===== src/rtl/uart_tx_port_pkg.sv =====
// Shared definitions for the UART transmitter port: FSM encoding, CTRL bit
// positions and the default I/O map addresses.
package uart_tx_port_pkg;

    typedef enum logic [2:0] {
        ST_IDLE   = 3'd0,
        ST_START  = 3'd1,
        ST_DATA   = 3'd2,
        ST_PARITY = 3'd3,
        ST_STOP   = 3'd4
    } tx_state_t;

    localparam int CTRL_READY = 0;
    localparam int CTRL_OVR   = 2;
    localparam int CTRL_PE    = 4;
    localparam int CTRL_IE    = 8;

    localparam logic [31:0] UART_TX_DATA_ADDR = 32'hF000_0200;
    localparam logic [31:0] UART_TX_DIV_ADDR  = 32'hF000_0204;
    localparam logic [31:0] UART_TX_CTRL_ADDR = 32'hF000_0208;

    // A divisor of zero would stall the timer, so it behaves as one.
    function automatic logic [15:0] eff_div(input logic [15:0] div);
        return (div == 16'd0) ? 16'd1 : div;
    endfunction

endpackage


===== src/rtl/Register.sv =====
// Generic enabled register with a configurable synchronous reset value.
module Register #(
    parameter int           W       = 32,
    parameter logic [W-1:0] RST_VAL = '0
) (
    input  logic         clk,
    input  logic         reset,
    input  logic         i_en,
    input  logic [W-1:0] i_d,
    output logic [W-1:0] o_q
);

    always_ff @(posedge clk) begin
        if (reset)
            o_q <= RST_VAL;
        else if (i_en)
            o_q <= i_d;
    end

endmodule


===== src/rtl/uart_bit_timer.sv =====
// Bit-period timer: latches the divisor on load, then pulses o_tick on the
// last cycle of every DIV-cycle period while enabled.
module uart_bit_timer
    import uart_tx_port_pkg::*;
(
    input  logic        clk,
    input  logic        reset,
    input  logic        i_load,
    input  logic [15:0] i_div,
    input  logic        i_en,
    output logic        o_tick
);

    logic [15:0] r_div;
    logic [15:0] r_cnt;
    logic [15:0] w_div_eff;

    assign w_div_eff = eff_div(i_div);
    assign o_tick    = i_en && (r_cnt == 16'd0);

    always_ff @(posedge clk) begin
        if (reset) begin
            r_div <= 16'd1;
            r_cnt <= 16'd0;
        end else if (i_load) begin
            r_div <= w_div_eff;
            r_cnt <= w_div_eff - 16'd1;
        end else if (i_en) begin
            r_cnt <= (r_cnt == 16'd0) ? (r_div - 16'd1) : (r_cnt - 16'd1);
        end
    end

endmodule


===== src/rtl/uart_tx_port.sv =====
// Memory-mapped 8N1 UART transmitter with a one-deep holding register.
// Optional even parity bit (CTRL.PE) is built when UART_TX_PARITY_EN is defined.
module uart_tx_port
    import uart_tx_port_pkg::*;
#(
    parameter int              BITS        = 32,
    parameter logic [BITS-1:0] BASE        = UART_TX_DATA_ADDR,
    parameter logic [BITS-1:0] DIV_BASE    = UART_TX_DIV_ADDR,
    parameter logic [BITS-1:0] CTRL_BASE   = UART_TX_CTRL_ADDR,
    parameter int              DEFAULT_DIV = 16
) (
    input  logic            clk,
    input  logic            reset,
    input  logic            we,
    input  logic            re,
    input  logic [BITS-1:0] memAddr,
    input  logic [BITS-1:0] dataBusIn,
    output logic [BITS-1:0] dataBusOut,
    output logic            txd,
    output logic            intr
);

    logic w_wr_data, w_wr_div, w_wr_ctrl, w_rd_div, w_rd_ctrl;
    logic [15:0] w_div;
    logic [BITS-1:0] w_ctrl;
    logic w_unused;

    assign w_wr_data = we && (memAddr == BASE);
    assign w_wr_div  = we && (memAddr == DIV_BASE);
    assign w_wr_ctrl = we && (memAddr == CTRL_BASE);
    assign w_rd_div  = re && !we && (memAddr == DIV_BASE);
    assign w_rd_ctrl = re && !we && (memAddr == CTRL_BASE);
    assign w_unused  = ^dataBusIn[BITS-1:16];

    Register #(.W(16), .RST_VAL(16'(DEFAULT_DIV))) u_div_reg (
        .clk   (clk),
        .reset (reset),
        .i_en  (w_wr_div),
        .i_d   (dataBusIn[15:0]),
        .o_q   (w_div)
    );

    tx_state_t r_state, w_state_next;
    logic [7:0] r_hold, r_shift, w_shift_next;
    logic [2:0] r_bitcnt, w_bitcnt_next;
    logic       r_txd, w_txd_next;
    logic       r_ready, r_ovr, r_ie;
    logic       w_take, w_timer_en, w_tick;
`ifdef UART_TX_PARITY_EN
    logic       r_pe, r_par, w_par_next;
`endif

    uart_bit_timer u_timer (
        .clk    (clk),
        .reset  (reset),
        .i_load (w_take),
        .i_div  (w_div),
        .i_en   (w_timer_en),
        .o_tick (w_tick)
    );

    // Next-state logic; w_take moves the holding byte into the shifter and
    // restarts the bit timer at every start bit.
    always_comb begin
        w_state_next  = r_state;
        w_shift_next  = r_shift;
        w_bitcnt_next = r_bitcnt;
        w_txd_next    = r_txd;
        w_take        = 1'b0;
        w_timer_en    = (r_state != ST_IDLE);
`ifdef UART_TX_PARITY_EN
        w_par_next    = r_par;
`endif
        case (r_state)
            ST_IDLE: begin
                if (!r_ready) begin
                    w_take       = 1'b1;
                    w_state_next = ST_START;
                    w_txd_next   = 1'b0;
                end
            end
            ST_START: begin
                if (w_tick) begin
                    w_state_next = ST_DATA;
                    w_txd_next   = r_shift[0];
                    w_shift_next = {1'b0, r_shift[7:1]};
                end
            end
            ST_DATA: begin
                if (w_tick) begin
                    if (r_bitcnt == 3'd7) begin
                        w_state_next = ST_STOP;
                        w_txd_next   = 1'b1;
`ifdef UART_TX_PARITY_EN
                        if (r_pe) begin
                            w_state_next = ST_PARITY;
                            w_txd_next   = r_par;
                        end
`endif
                    end else begin
                        w_bitcnt_next = r_bitcnt + 3'd1;
                        w_txd_next    = r_shift[0];
                        w_shift_next  = {1'b0, r_shift[7:1]};
                    end
                end
            end
`ifdef UART_TX_PARITY_EN
            ST_PARITY: begin
                if (w_tick) begin
                    w_state_next = ST_STOP;
                    w_txd_next   = 1'b1;
                end
            end
`endif
            ST_STOP: begin
                if (w_tick) begin
                    if (!r_ready) begin
                        w_take       = 1'b1;
                        w_state_next = ST_START;
                        w_txd_next   = 1'b0;
                    end else begin
                        w_state_next = ST_IDLE;
                    end
                end
            end
            default: begin
                w_state_next = ST_IDLE;
                w_txd_next   = 1'b1;
            end
        endcase
        if (w_take) begin
            w_shift_next  = r_hold;
            w_bitcnt_next = 3'd0;
`ifdef UART_TX_PARITY_EN
            w_par_next    = ^r_hold;
`endif
        end
    end

    always_ff @(posedge clk) begin
        if (reset) begin
            r_state  <= ST_IDLE;
            r_shift  <= 8'd0;
            r_bitcnt <= 3'd0;
            r_txd    <= 1'b1;
            r_hold   <= 8'd0;
            r_ready  <= 1'b1;
            r_ovr    <= 1'b0;
            r_ie     <= 1'b0;
`ifdef UART_TX_PARITY_EN
            r_pe     <= 1'b0;
            r_par    <= 1'b0;
`endif
        end else begin
            r_state  <= w_state_next;
            r_shift  <= w_shift_next;
            r_bitcnt <= w_bitcnt_next;
            r_txd    <= w_txd_next;
`ifdef UART_TX_PARITY_EN
            r_par    <= w_par_next;
            if (w_wr_ctrl)
                r_pe <= dataBusIn[CTRL_PE];
`endif
            // A transfer only happens with holding full, so it never collides
            // with an accepted DATA write.
            if (w_wr_data && r_ready) begin
                r_hold  <= dataBusIn[7:0];
                r_ready <= 1'b0;
            end else if (w_take) begin
                r_ready <= 1'b1;
            end
            if (w_wr_data && !r_ready)
                r_ovr <= 1'b1;
            else if (w_wr_ctrl && !dataBusIn[CTRL_OVR])
                r_ovr <= 1'b0;
            if (w_wr_ctrl)
                r_ie <= dataBusIn[CTRL_IE];
        end
    end

    always_comb begin
        w_ctrl             = '0;
        w_ctrl[CTRL_READY] = r_ready;
        w_ctrl[CTRL_OVR]   = r_ovr;
        w_ctrl[CTRL_IE]    = r_ie;
`ifdef UART_TX_PARITY_EN
        w_ctrl[CTRL_PE]    = r_pe;
`endif
    end

    always_comb begin
        dataBusOut = '0;
        if (w_rd_div)
            dataBusOut = {{(BITS-16){1'b0}}, w_div};
        else if (w_rd_ctrl)
            dataBusOut = w_ctrl;
    end

    assign txd  = r_txd;
    assign intr = r_ie && r_ready;

endmodule


===== config.mk =====
export PLATFORM = asap7
export DESIGN_NAME = uart_tx_port
export DESIGN_NICKNAME = d
export VERILOG_FILES = /design/src/rtl/uart_tx_port_pkg.sv /design/src/rtl/Register.sv /design/src/rtl/uart_bit_timer.sv /design/src/rtl/uart_tx_port.sv
export SDC_FILE = /design/constraint.sdc
export NUM_CORES = 1
export LEC_CHECK = 0
export ABC_CLOCK_PERIOD_IN_PS = 1114
export BUFFER_PORTS_ARGS = -buffer_cell BUFx2_ASAP7_75t_R
export CAP_MARGIN = 10
export CORE_MARGIN = 1.5
export CORE_UTILIZATION = 55
export CORNER = TC
export DETAILED_ROUTE_END_ITERATION = 12
export PLACE_DENSITY = 0.8
export SETUP_SLACK_MARGIN = 5.0
export SYNTH_ARGS = -nofsm -noshare
export SYNTH_HDL_FRONTEND = slang
export SYNTH_SLANG_ARGS = --single-unit

===== constraint.sdc =====
# times in ps, capacitances in fF
create_clock -name clk -period 1114 [get_ports clk]
set_clock_uncertainty 10 [all_clocks]
set_input_delay 222.8 -clock clk [delete_from_list [all_inputs] [get_ports clk]]
set_output_delay 222.8 -clock clk [all_outputs]
set_load 3 [all_outputs]

===== asap7_excerpts/config.mk =====
# Excerpt of asap7/config.mk
# A value set with ?= is a default, which the design's own settings replace.
export DONT_USE_CELLS          = *x1p*_ASAP7* *xp*_ASAP7*
export DONT_USE_CELLS          += SDF* ICG*
export MIN_ROUTING_LAYER       ?= M2
export MIN_CLK_ROUTING_LAYER   ?= M4
export MAX_ROUTING_LAYER       ?= M7

===== asap7_excerpts/tech.lef =====
# Excerpt of asap7/lef/asap7_tech_1x_201209.lef
LAYER M2
  TYPE ROUTING ;
  DIRECTION HORIZONTAL ;
  WIDTH 0.018 ;
  PITCH 0.045 0.036 ;
END M2
LAYER M3
  TYPE ROUTING ;
  DIRECTION VERTICAL ;
  PITCH 0.036 ;
  WIDTH 0.018 ;
END M3
LAYER M4
  TYPE ROUTING ;
  DIRECTION HORIZONTAL ;
  PITCH 0.048 ;
  WIDTH 0.024 ;
END M4
LAYER M5
  TYPE ROUTING ;
  DIRECTION VERTICAL ;
  PITCH 0.048 ;
  WIDTH 0.024 ;
END M5
LAYER M6
  TYPE ROUTING ;
  DIRECTION HORIZONTAL ;
  PITCH 0.064 ;
  WIDTH 0.032 ;
END M6
LAYER M7
  TYPE ROUTING ;
  DIRECTION VERTICAL ;
  PITCH 0.064 ;
  WIDTH 0.032 ;
  TYPE ROUTING ;
  DIRECTION VERTICAL ;
END M7
# Excerpt of asap7/lef/asap7sc7p5t_28_R_1x_220121a.lef
SITE asap7sc7p5t
  CLASS CORE ;
  SIZE 0.054 BY 0.270 ;
END asap7sc7p5t

===== asap7_excerpts/setRC.tcl =====
# Excerpt of asap7/setRC.tcl
# kohm/um and fF/um, for estimates until the routed wires are extracted.
set_layer_rc -layer M2 -resistance 4.62311E-02 -capacitance 1.84542E-01
set_layer_rc -layer M3 -resistance 3.63251E-02 -capacitance 1.53955E-01
set_layer_rc -layer M4 -resistance 2.03083E-02 -capacitance 1.89434E-01
set_layer_rc -layer M5 -resistance 1.93005E-02 -capacitance 1.71593E-01
set_layer_rc -layer M6 -resistance 1.18619E-02 -capacitance 1.76146E-01
set_layer_rc -layer M7 -resistance 1.25311E-02 -capacitance 1.47030E-01
set_wire_rc -signal -resistance 3.23151E-02 -capacitance 1.73323E-01
set_wire_rc -clock -resistance 5.13971E-02 -capacitance 1.44549E-01

===== asap7_excerpts/cells.lib =====
/* An excerpt, not the whole library; the values are those that the flow read. It holds, for a
   selection of cell families, the type with the most instances after synthesis (run 1). It also
   covers part of the worst setup path after synthesis (run 1). Some of that path's arcs have their
   delay table, with only the index points near the path's slews and loads. All files have the units
   and conditions of the first. Other cells, attributes and tables are omitted. */
/* asap7/lib/NLDM/asap7sc7p5t_INVBUF_RVT_TT_nldm_220122.lib.gz */
library (asap7sc7p5t_INVBUF_RVT_TT_nldm_211120) {
  delay_model : table_lookup;
  capacitive_load_unit (1,ff);
  leakage_power_unit : "1pW";
  time_unit : "1ps";
  voltage_unit : "1V";
  nom_temperature : 25;
  nom_voltage : 0.7;
  operating_conditions (PVT_0P7V_25C) {
    process : 1;
    temperature : 25;
    voltage : 0.7;
  }
  lu_table_template (delay_template_7x7_x1) {
    variable_1 : input_net_transition;
    variable_2 : total_output_net_capacitance;
  }
  cell (BUFx2_ASAP7_75t_R) {
    area : 0.0729;
    leakage_power () {
      value : 136.426;
    }
    pin (Y) {
      direction : output;
      function : "A";
    }
    pin (A) {
      direction : input;
      capacitance : 0.534279;
      rise_capacitance : 0.534279;
      fall_capacitance : 0.53423;
    }
  }
  cell (BUFx3_ASAP7_75t_R) {
    area : 0.08748;
    pin (Y) {
      direction : output;
      function : "A";
      timing () {
        related_pin : "A";
        timing_sense : positive_unate;
        timing_type : combinational;
        cell_fall (delay_template_7x7_x1) {
          index_1 ("10, 20, 40");
          index_2 ("2.88, 5.76, 11.52, 23.04");
          values ( \
            "20.5664, 24.3236, 30.9962, 43.6936", \
            "24.2364, 27.9728, 34.4761, 47.1618", \
            "30.5576, 34.4179, 41.1153, 53.6814" \
          );
        }
      }
    }
    pin (A) {
      direction : input;
      capacitance : 0.62959;
      rise_capacitance : 0.62959;
      fall_capacitance : 0.629566;
    }
  }
  cell (BUFx4f_ASAP7_75t_R) {
    area : 0.11664;
    pin (Y) {
      direction : output;
      function : "A";
      timing () {
        related_pin : "A";
        timing_sense : positive_unate;
        timing_type : combinational;
        cell_fall (delay_template_7x7_x1) {
          index_1 ("20, 40, 80");
          index_2 ("5.76, 11.52");
          values ( \
            "25.9408, 31.1485", \
            "32.2832, 37.5894", \
            "41.0096, 46.4767" \
          );
        }
      }
    }
    pin (A) {
      direction : input;
      capacitance : 1.00419;
      rise_capacitance : 1.00419;
      fall_capacitance : 1.00375;
    }
  }
}
/* asap7/lib/NLDM/asap7sc7p5t_OA_RVT_TT_nldm_211120.lib.gz */
library (asap7sc7p5t_OA_RVT_TT_nldm_211120) {
  cell (OA211x2_ASAP7_75t_R) {
    area : 0.11664;
    leakage_power () {
      value : 158.446;
    }
    pin (Y) {
      direction : output;
      function : "(A1 * B * C) + (A2 * B * C)";
    }
    pin (A1) {
      direction : input;
      capacitance : 0.488092;
      rise_capacitance : 0.483123;
      fall_capacitance : 0.488092;
    }
    pin (A2) {
      direction : input;
      capacitance : 0.516908;
      rise_capacitance : 0.516651;
      fall_capacitance : 0.516908;
    }
    pin (B) {
      direction : input;
      capacitance : 0.393812;
      rise_capacitance : 0.393812;
      fall_capacitance : 0.387549;
    }
    pin (C) {
      direction : input;
      capacitance : 0.404454;
      rise_capacitance : 0.404454;
      fall_capacitance : 0.395856;
    }
  }
}
/* asap7/lib/NLDM/asap7sc7p5t_SEQ_RVT_TT_nldm_220123.lib */
library (asap7sc7p5t_SEQ_RVT_TT_nldm_220123) {
  cell (DFFHQNx1_ASAP7_75t_R) {
    area : 0.2916;
    leakage_power () {
      value : 229.737;
    }
    pin (QN) {
      direction : output;
      function : "IQN";
    }
    pin (CLK) {
      direction : input;
      capacitance : 0.474736;
      rise_capacitance : 0.474467;
      fall_capacitance : 0.474736;
    }
    pin (D) {
      direction : input;
      capacitance : 0.558822;
      rise_capacitance : 0.558822;
      fall_capacitance : 0.555706;
    }
    ff (IQN,IQNN) {
      clocked_on : "CLK";
      next_state : "!D";
    }
  }
}
/* asap7/lib/NLDM/asap7sc7p5t_SIMPLE_RVT_TT_nldm_211120.lib.gz */
library (asap7sc7p5t_SIMPLE_RVT_TT_nldm_211120) {
  lu_table_template (delay_template_7x7_x1) {
    variable_1 : input_net_transition;
    variable_2 : total_output_net_capacitance;
  }
  cell (NAND2x1_ASAP7_75t_R) {
    area : 0.08748;
    leakage_power () {
      value : 91.2355;
    }
    pin (Y) {
      direction : output;
      function : "(!A) + (!B)";
    }
    pin (A) {
      direction : input;
      capacitance : 0.990183;
      rise_capacitance : 0.990183;
      fall_capacitance : 0.953971;
    }
    pin (B) {
      direction : input;
      capacitance : 0.990331;
      rise_capacitance : 0.988843;
      fall_capacitance : 0.990331;
    }
  }
  cell (NOR2x1_ASAP7_75t_R) {
    area : 0.08748;
    pin (Y) {
      direction : output;
      function : "(!A * !B)";
      timing () {
        related_pin : "B";
        timing_sense : negative_unate;
        timing_type : combinational;
        cell_rise (delay_template_7x7_x1) {
          index_1 ("20, 40");
          index_2 ("2.88, 5.76");
          values ( \
            "21.623, 32.8967", \
            "27.8606, 39.4473" \
          );
        }
      }
    }
    pin (A) {
      direction : input;
      capacitance : 1.00136;
      rise_capacitance : 0.963743;
      fall_capacitance : 1.00136;
    }
    pin (B) {
      direction : input;
      capacitance : 1.01718;
      rise_capacitance : 1.01718;
      fall_capacitance : 1.01471;
    }
  }
  cell (OR3x1_ASAP7_75t_R) {
    area : 0.08748;
    pin (Y) {
      direction : output;
      function : "(A) + (B) + (C)";
      timing () {
        related_pin : "A";
        timing_sense : positive_unate;
        timing_type : combinational;
        cell_fall (delay_template_7x7_x1) {
          index_1 ("5, 10, 20, 40");
          index_2 ("0.72, 1.44");
          values ( \
            "25.7458, 29.3404", \
            "26.7856, 30.3813", \
            "29.6559, 33.2429", \
            "35.1281, 38.7962" \
          );
        }
      }
    }
    pin (A) {
      direction : input;
      capacitance : 0.591509;
      rise_capacitance : 0.591509;
      fall_capacitance : 0.589412;
    }
    pin (B) {
      direction : input;
      capacitance : 0.553062;
      rise_capacitance : 0.541743;
      fall_capacitance : 0.553062;
    }
    pin (C) {
      direction : input;
      capacitance : 0.553348;
      rise_capacitance : 0.540973;
      fall_capacitance : 0.553348;
    }
  }
  cell (OR4x1_ASAP7_75t_R) {
    area : 0.10206;
    pin (Y) {
      direction : output;
      function : "(A) + (B) + (C) + (D)";
      timing () {
        related_pin : "D";
        timing_sense : positive_unate;
        timing_type : combinational;
        cell_fall (delay_template_7x7_x1) {
          index_1 ("5, 10, 20");
          index_2 ("0.72, 1.44");
          values ( \
            "36.674, 40.7448", \
            "37.6846, 41.7428", \
            "39.549, 43.6281" \
          );
        }
      }
    }
    pin (A) {
      direction : input;
      capacitance : 0.596175;
      rise_capacitance : 0.596175;
      fall_capacitance : 0.592498;
    }
    pin (B) {
      direction : input;
      capacitance : 0.551855;
      rise_capacitance : 0.541074;
      fall_capacitance : 0.551855;
    }
    pin (C) {
      direction : input;
      capacitance : 0.547777;
      rise_capacitance : 0.537029;
      fall_capacitance : 0.547777;
    }
    pin (D) {
      direction : input;
      capacitance : 0.567232;
      rise_capacitance : 0.554792;
      fall_capacitance : 0.567232;
    }
  }
  cell (OR5x1_ASAP7_75t_R) {
    area : 0.11664;
    pin (Y) {
      direction : output;
      function : "(A) + (B) + (C) + (D) + (E)";
      timing () {
        related_pin : "C";
        timing_sense : positive_unate;
        timing_type : combinational;
        cell_fall (delay_template_7x7_x1) {
          index_1 ("5, 10, 20, 40");
          index_2 ("1.44, 2.88");
          values ( \
            "47.5751, 54.8242", \
            "48.6544, 55.9246", \
            "50.6988, 57.9767", \
            "54.5835, 61.8386" \
          );
        }
      }
      timing () {
        related_pin : "E";
        timing_sense : positive_unate;
        timing_type : combinational;
        cell_fall (delay_template_7x7_x1) {
          index_1 ("5, 10, 20, 40");
          index_2 ("0.72, 1.44");
          values ( \
            "45.4282, 49.9858", \
            "46.5301, 51.051", \
            "48.4148, 52.9409", \
            "51.6454, 56.1852" \
          );
        }
      }
    }
    pin (A) {
      direction : input;
      capacitance : 0.516661;
      rise_capacitance : 0.516661;
      fall_capacitance : 0.515297;
    }
    pin (B) {
      direction : input;
      capacitance : 0.469667;
      rise_capacitance : 0.458156;
      fall_capacitance : 0.469667;
    }
    pin (C) {
      direction : input;
      capacitance : 0.468006;
      rise_capacitance : 0.456165;
      fall_capacitance : 0.468006;
    }
    pin (D) {
      direction : input;
      capacitance : 0.468636;
      rise_capacitance : 0.457041;
      fall_capacitance : 0.468636;
    }
    pin (E) {
      direction : input;
      capacitance : 0.505944;
      rise_capacitance : 0.493509;
      fall_capacitance : 0.505944;
    }
  }
}

The excerpt's cells in the synthesized netlist (run 1)
{ "synth_cells_by_type": {"columns": ["cell_type", "n", "total_area_um2"], "rows": [
  ["DFFHQNx1", 74, 21.578],
  ["NAND2x1", 54, 4.724],
  ["OA211x2", 46, 5.365],
  ["BUFx2", 41, 2.989],
  ["NOR2x1", 26, 2.274],
  ["OR4x1", 12, 1.225],
  ["OR3x1", 11, 0.962],
  ["OR5x1", 9, 1.050],
  ["BUFx3", 4, 0.350],
  ["BUFx4f", 2, 0.233],
  ["types not in the excerpt (33)", 236, 25.413],
  ["all cells", 515, 66.164]
]} }

Cell delays on the worst setup path before layout (run 1)
OpenSTA, ideal clock, no wires.
{ "synth_path_start": {"kind": "input -> output", "port_arrival_ps": 222.8} }
{ "synth_arcs": {"columns": ["cell_type", "arc", "edges", "in_slew_ps", "fanout", "output_load_fF", "arc_delay_ps", "out_arrival_ps"], "rows": [
  ["OR4x1", "D -> Y", "fall -> fall", 0.0, 1, 0.51, 34.4, 257.2],
  ["OR5x1", "E -> Y", "fall -> fall", 12.5, 1, 0.59, 46.2, 303.4],
  ["OR3x1", "A -> Y", "fall -> fall", 15.2, 1, 0.47, 27.0, 330.5],
  ["OR5x1", "C -> Y", "fall -> fall", 10.3, 3, 2.25, 52.8, 383.2],
  ["OR5x1", "E -> Y", "fall -> fall", 27.2, 1, 0.63, 49.0, 432.2],
  ["BUFx3", "A -> Y", "fall -> fall", 15.5, 7, 7.67, 28.5, 460.7],
  ["BUFx4f", "A -> Y", "fall -> fall", 21.7, 10, 10.15, 30.4, 491.2],
  ["NOR2x1", "B -> Y", "fall -> rise", 21.7, 1, 3.00, 22.6, 513.8]
]} }
{ "synth_capture": {"t_arrival_ps": 513.8, "t_required_ps": 881.2, "path_slack_ps": 367.4} }

==> flow_summary.json, run 1 <==
{
  "status": "completed",
  "crit_top_cell": "OR5x1",
  "rsz0062_at_grt": "no",
  "cp-start-kind": "input port",
  "slew-limit-headroom_pct": 25.3,
  "vdd.ir_drop.worst_uv": 1930,
  "cp.arrival_ps": 593,
  "wl_um": 1430,
  "core_area_um2": 118,
  "max_freq_mhz": 1210,
  "syn_inst": 515,
  "synth_common_cells": "DFFHQNx1 (74), NAND2x1 (54), OA211x2 (46)",
  "drtIter0Drc": 154,
  "grt_util_m3_pct": 16.2,
  "cp.required_ps": 881,
  "area_growth_pct": 9.98,
  "pre_cts_ws_ps": 292,
  "post_cts_resized": 0,
  "grt_overflow_total": 0,
  "path_max_fanout": 16,
  "yosys.cell_count.top_type": "DFFHQNx1",
  "setup_violations": 0,
  "setup-tns-final_ps": 0,
  "grt_pass1_wl_um": 2250,
  "use_m4_pct": 5.18,
  "die_h_um": 14.0,
  "reg2reg_from": "r_state[1]",
  "yosys_warnings": 1,
  "grt_max_degree": 45,
  "critPathBufInv": 2,
  "worstSetupStartpoint": "memAddr[1]",
  "fin_crit_ps": 825,
  "critPathTopFamily": "simple AND/OR/NAND/NOR gates",
  "top_usage_layer": "M2",
  "power.leakage_nw": 66.5,
  "avgSynthCellArea_um2": 0.128,
  "numCtsBuffers": 9,
  "timing.final.ws_setup_ps": 289,
  "final_nets": 630,
  "path_cells": "BUFx2 -> OR4x1 -> OR5x1 -> OR3x1 -> OR5x1 -> OR5x1 -> OAI22x1 -> BUFx2",
  "start_util_pct": 56.2,
  "post-route-util_pct": 61.8,
  "yosys-top-cells-area": "DFFHQNx1 (33%), OA211x2 (8.1%), NAND2x1 (7.1%), BUFx2 (4.5%), AO21x1 (4.5%)",
  "fp.dieW_um": 14.0,
  "cts_sinks": 74,
  "cts_tree": "built",
  "worst_pin_slew_ps": 239,
  "setup.worst_path.end_class": "output pin",
  "cts_root_buf": "BUFx4",
  "wl_per_cell_um": 2.22,
  "ys_seq_area_share_pct": 32.6,
  "first_global_vias": 4540,
  "worstHoldPathType": "reg2reg",
  "clk_pin_slew_ps": 28,
  "rows": 40,
  "cts_buffer_depth": 2,
  "routabilityCongestion": 0.566,
  "ys_ff_latch": 74,
  "dr_total_vias": 5062,
  "clock_latency_ps": 65,
  "final_antenna_net_count": 0,
  "grt_usage_pct": 8.78,
  "final_max_slew_viol_count": 0,
  "power_density_mw_per_mm2": 3730,
  "synth_ff_type": "DFFHQNx1",
  "use_m2_pct": 19.8,
  "synth_cell_type_count": 43,
  "drt_first_pass_iters": 4,
  "criticalPathCategory": "in2out",
  "n_antenna_cell": 0,
  "port_buffers": 69,
  "synth_area_leader_cell": "DFFHQNx1",
  "dieArea_um2": 195,
  "htreeDepth": 3,
  "yosys.area.top_type_share_pct": 32.6,
  "cts_setup_buffers": 0,
  "async_flop_share_pct": 0,
  "drc": 0,
  "crit_slowest_cell": "OR5x1",
  "max_stage_delay_ps": 117,
  "finalHoldViolCount": 0,
  "drive_gt1_share_pct": 37.6,
  "maxCapViolations": 0,
  "hpwl_um": 1080,
  "pin_count": 102,
  "fill_cells": 603,
  "holdBufCountCts": 0,
  "min-delay-start": "u_timer.r_div[12]",
  "finalCritPeriodShare_pct": 74.1,
  "via_per_inst": 7.82,
  "synth_area_um2": 66.2
}
==> metal layers <==
layer / share of wire (%) / routed length [µm] / vias to the layer above
M1: - / - / 1935
M2: 38 / 539 / 2679
M3: 45 / 646 / 415
M4: 16 / 223 / 33
M5: 1.7 / 25 / 0
M6: 0 / 0 / 0
M7: 0 / 0 / -
==> kinds of logic (layout without fill, tap and decap cells) <==
kind of cell    count (synthesis)  after routing  share of synthesized area [%]
flops                          74             74                           32.6
other cells                     1             16                         0.0661
simple gates                  191            191                           28.1
buf+inv                        79            116                           7.98
xor+xnor                       10             10                           2.45
compound gates                160            160                           28.8
==> where the power goes <==
group	switching (mW)	total [mW]	internal (mW)
registers	0.00635	0.0913	0.0850
logic	0.0574	0.120	0.0624
clock network	0.0335	0.0606	0.0271
total	0.0972	0.272	0.175
==> through the flow <==
stage | hold WS (ps) | instances | total power, mW | area, µm²
finish | 47.5 | 647 | 0.272 | 72.8
global route | 50.1 | 647 | 0.280 | 72.8
CTS | 48.4 | 647 | 0.271 | 72.8
detailed placement | 48.1 | 631 | 0.213 | 70.3
global placement | 48.0 | 631 | 0.212 | 70.3
floorplan | 46.1 | 530 | 0.202 | 66.8
==> registers in the layout (all words and copies together), names as in the netlist <==
register       cells
r_ie               1
r_bitcnt           3
u_div_reg.o_q     16
r_state            3
txd                1
u_timer.r_div     16
r_shift            8
u_timer.r_cnt     16
r_ovr              1
r_hold             8
r_ready            1
==> area by class of cell <==
type                            instances  area [µm²]  share of cell area, %
Inverter                               29        1.27                   1.74
Clock inverter                          6        1.06                   1.46
Multi-Input combinational cell        361        39.3                   54.0
Clock buffer                           10        1.36                   1.86
Tap cell                               80        2.33                   3.21
Timing Repair Buffer                   71        5.21                   7.15
Sequential cell                        74        21.6                   29.7
Tie cell                               16       0.700                  0.962
==> placed cells by master, fill, tap and decap left out, types with 11 or more instances in the layout <==
cell type | synthesis | routed
OR4x1 | 12 | 12
OA21x2 | 23 | 23
AND2x2 | 14 | 14
INVx1 | 29 | 29
DFFHQNx1 | 74 | 74
AND3x1 | 21 | 21
TIELOx1 | 1 | 16
NOR2x1 | 26 | 26
BUFx2 | 41 | 69
NAND2x1 | 54 | 54
OR2x2 | 13 | 13
OA211x2 | 46 | 46
OR3x1 | 11 | 11
AND4x1 | 15 | 15
AOI21x1 | 21 | 21
AO21x1 | 34 | 34
AOI211x1 | 12 | 12
==> worst register-to-register path, delay by kind of cell (launching register included) <==
kind                   cells  stage delay [ps]
AND/OR/NAND/NOR            2              179
AO/OA/AOI/OAI              4              141
buffers and inverters      1               64
flip-flops                 1              103
==> worst paths after layout <==
| check | endpoint | slack, ps | depth (start not counted) |
|---|---|---|---|
| worst max-delay path | dataBusOut[2] | 289 | 8 |
| worst min-delay path | u_timer.r_div[12] | 48 | 1 |
| worst max register to register | u_timer.r_cnt[4] | 602 | 7 |
| worst min register to register | u_timer.r_div[12] | 48 | 1 |
Power figures use the tool's default switching activity.
==> inputs of run 2 (changes only) <==
--- a/config.mk
+++ b/config.mk
@@ -5,7 +5,7 @@
 export SDC_FILE = /design/constraint.sdc
 export NUM_CORES = 1
 export LEC_CHECK = 0
-export ABC_CLOCK_PERIOD_IN_PS = 1114
+export ABC_CLOCK_PERIOD_IN_PS = 770
 export BUFFER_PORTS_ARGS = -buffer_cell BUFx2_ASAP7_75t_R
 export CAP_MARGIN = 10
 export CORE_MARGIN = 1.5
==> constraint.sdc (replaced) <==
# times in ps, capacitances in fF
create_clock -name clk -period 770 [get_ports clk]
set_clock_uncertainty 10 [all_clocks]
set_input_delay 154 -clock clk [delete_from_list [all_inputs] [get_ports clk]]
set_output_delay 154 -clock clk [all_outputs]
set_load 3 [all_outputs]
==> flow_summary.json, run 2 (synthesis gave the netlist of run 1 again) <==
{
  "routabilityCongestion": 0.569,
  "start_util_pct": 56.2,
  "area_growth_pct": 9.45,
  "cts_tree": "built",
  "slew-limit-headroom_pct": 24.9,
  "pin_count": 102,
  "final_antenna_net_count": 0,
  "grt_pass1_wl_um": 2230,
  "power.leakage_nw": 66.7,
  "wl_m3_um": 640,
  "m4_length_um": 182,
  "wl_um": 1410,
  "reg2reg_from": "r_state[1]",
  "final_common_cell": "DFFHQNx1",
  "drtIter0Drc": 156,
  "max_freq_mhz": 1460,
  "worstHoldPathType": "reg2reg",
  "drt_first_pass_iters": 3,
  "vdd.ir_drop.worst_uv": 2580,
  "total_power_uw": 394,
  "criticalPathCategory": "in2out",
  "fp.dieW_um": 14.0,
  "power_density_mw_per_mm2": 5450,
  "clock_latency_ps": 65,
  "dr_total_vias": 4956,
  "worstHoldPathCells": 1,
  "wl_per_cell_um": 2.17,
  "grt_overflow_total": 0,
  "dieArea_um2": 195,
  "rrSetupSlack_ps": 260,
  "holdBufCountCts": 0,
  "final_max_slew_viol_count": 0,
  "post_cts_resized": 0,
  "finalInstanceArea_um2": 72.4,
  "finalHoldViolCount": 0,
  "core_area_um2": 118,
  "rows": 40,
  "m2Wirelength_um": 554,
  "cts_root_buf": "BUFx4",
  "final_cell_mix": "DFFHQNx1 (74), BUFx2 (69), NAND2x1 (54)",
  "grt_usage_pct": 8.73,
  "r2r_end": "u_timer.r_cnt[1]",
  "cp.required_ps": 606,
  "setup-tns-final_ps": 0,
  "fin_crit_ps": 687,
  "min-delay-start": "u_timer.r_div[12]",
  "cts_sinks": 74,
  "die_h_um": 14.0,
  "port_buffers": 69,
  "setup.worst_path.end_class": "output pin",
  "r2r_cells": 7,
  "n_antenna_cell": 0,
  "status": "completed",
  "clk_pin_slew_ps": 27,
  "path_max_fanout": 16,
  "min_delay_worst_endpoint": "u_timer.r_div[12]",
  "drive_gt1_share_pct": 37.6,
  "rsz0062_at_grt": "no",
  "via_per_inst": 7.66,
  "worst_pin_slew_ps": 240,
  "grt_max_degree": 45,
  "dpl_cell_area_um2": 70.3,
  "cts_setup_buffers": 0,
  "cts_buffer_depth": 2,
  "first_global_vias": 4521,
  "drc": 0,
  "maxCapViolations": 0,
  "cp.arrival_ps": 523,
  "htreeDepth": 3,
  "setup_violations": 0,
  "finalCritPeriodShare_pct": 89.2,
  "reg_top3": "u_div_reg.o_q: 16 flops, u_timer.r_cnt: 16 flops, u_timer.r_div: 16 flops",
  "cp-start-kind": "input port",
  "final_nets": 630,
  "hpwl_um": 1060,
  "numCtsBuffers": 9
}
-- run 2: cell types whose count changed in the layout (fill, tap and decap cells not counted), sizes merged --
cell | before | now
INV | 33 | 34
BUF | 81 | 82
CKINVDC | 2 | 0
-- run 2: report_power, final --
part / switching [mW] / total, mW / internal, mW
Combinational: 0.0830 / 0.173 / 0.0903
Sequential: 0.00911 / 0.132 / 0.123
Clock: 0.0457 / 0.0891 / 0.0434
Total: 0.138 / 0.394 / 0.257
-- run 2: worst max-delay path, stage by stage --
cell	delay, ps
BUFx2	17
OR4x1	37
OR5x1	47
OR3x1	28
OR5x1	56
OR5x1	116
OAI22x1	33
BUFx2	32
-- run 2: through the flow --
stage / setup WS, ps / std cells / utilization, % / hold slack (ps)
4_1_cts: 83.6 / 647 / 61.5 / 48.4
3_5_place_dp: 83.7 / 631 / 59.7 / 47.8
6_report: 82.9 / 647 / 61.5 / 47.9
3_3_place_gp: 88.4 / 631 / 59.7 / 48.0
5_1_grt: 69.6 / 647 / 61.5 / 49.5
2_1_floorplan: 161 / 530 / - / 46.1
-- run 2: worst max-delay path by stage --
stage | startpoint | to | slack, ps | depth (start not counted)
2_1_floorplan | memAddr[1] | dataBusOut[10] | 161 | 8
3_3_place_gp | memAddr[1] | dataBusOut[8] | 88 | 8
3_5_place_dp | memAddr[1] | dataBusOut[0] | 84 | 8
4_1_cts | memAddr[1] | dataBusOut[0] | 84 | 8
5_1_grt | memAddr[1] | dataBusOut[8] | 70 | 8
6_report | memAddr[1] | dataBusOut[0] | 83 | 8
-- run 2: metal layers --
layer  vias up  share of wire (%)  track usage [%]
M7           -                  0                0
M3         314                 46             16.4
M5           0                2.1             2.39
M1        1935                  -                -
M6           0                  0                0
M4          32                 13             4.29
M2        2675                 39             19.7
-- run 2: final cells by class --
| type | count | area, µm² |
|---|---|---|
| repair buffers | 71 | 5.21 |
| flip-flops and latches | 74 | 21.6 |
| clock inverters | 5 | 0.510 |
| fillers | 589 | 45.4 |
| inverters | 29 | 1.27 |
| clock buffers | 11 | 1.56 |
| tie cells | 16 | 0.700 |
| well taps | 80 | 2.33 |
| multi-input cells | 361 | 39.3 |
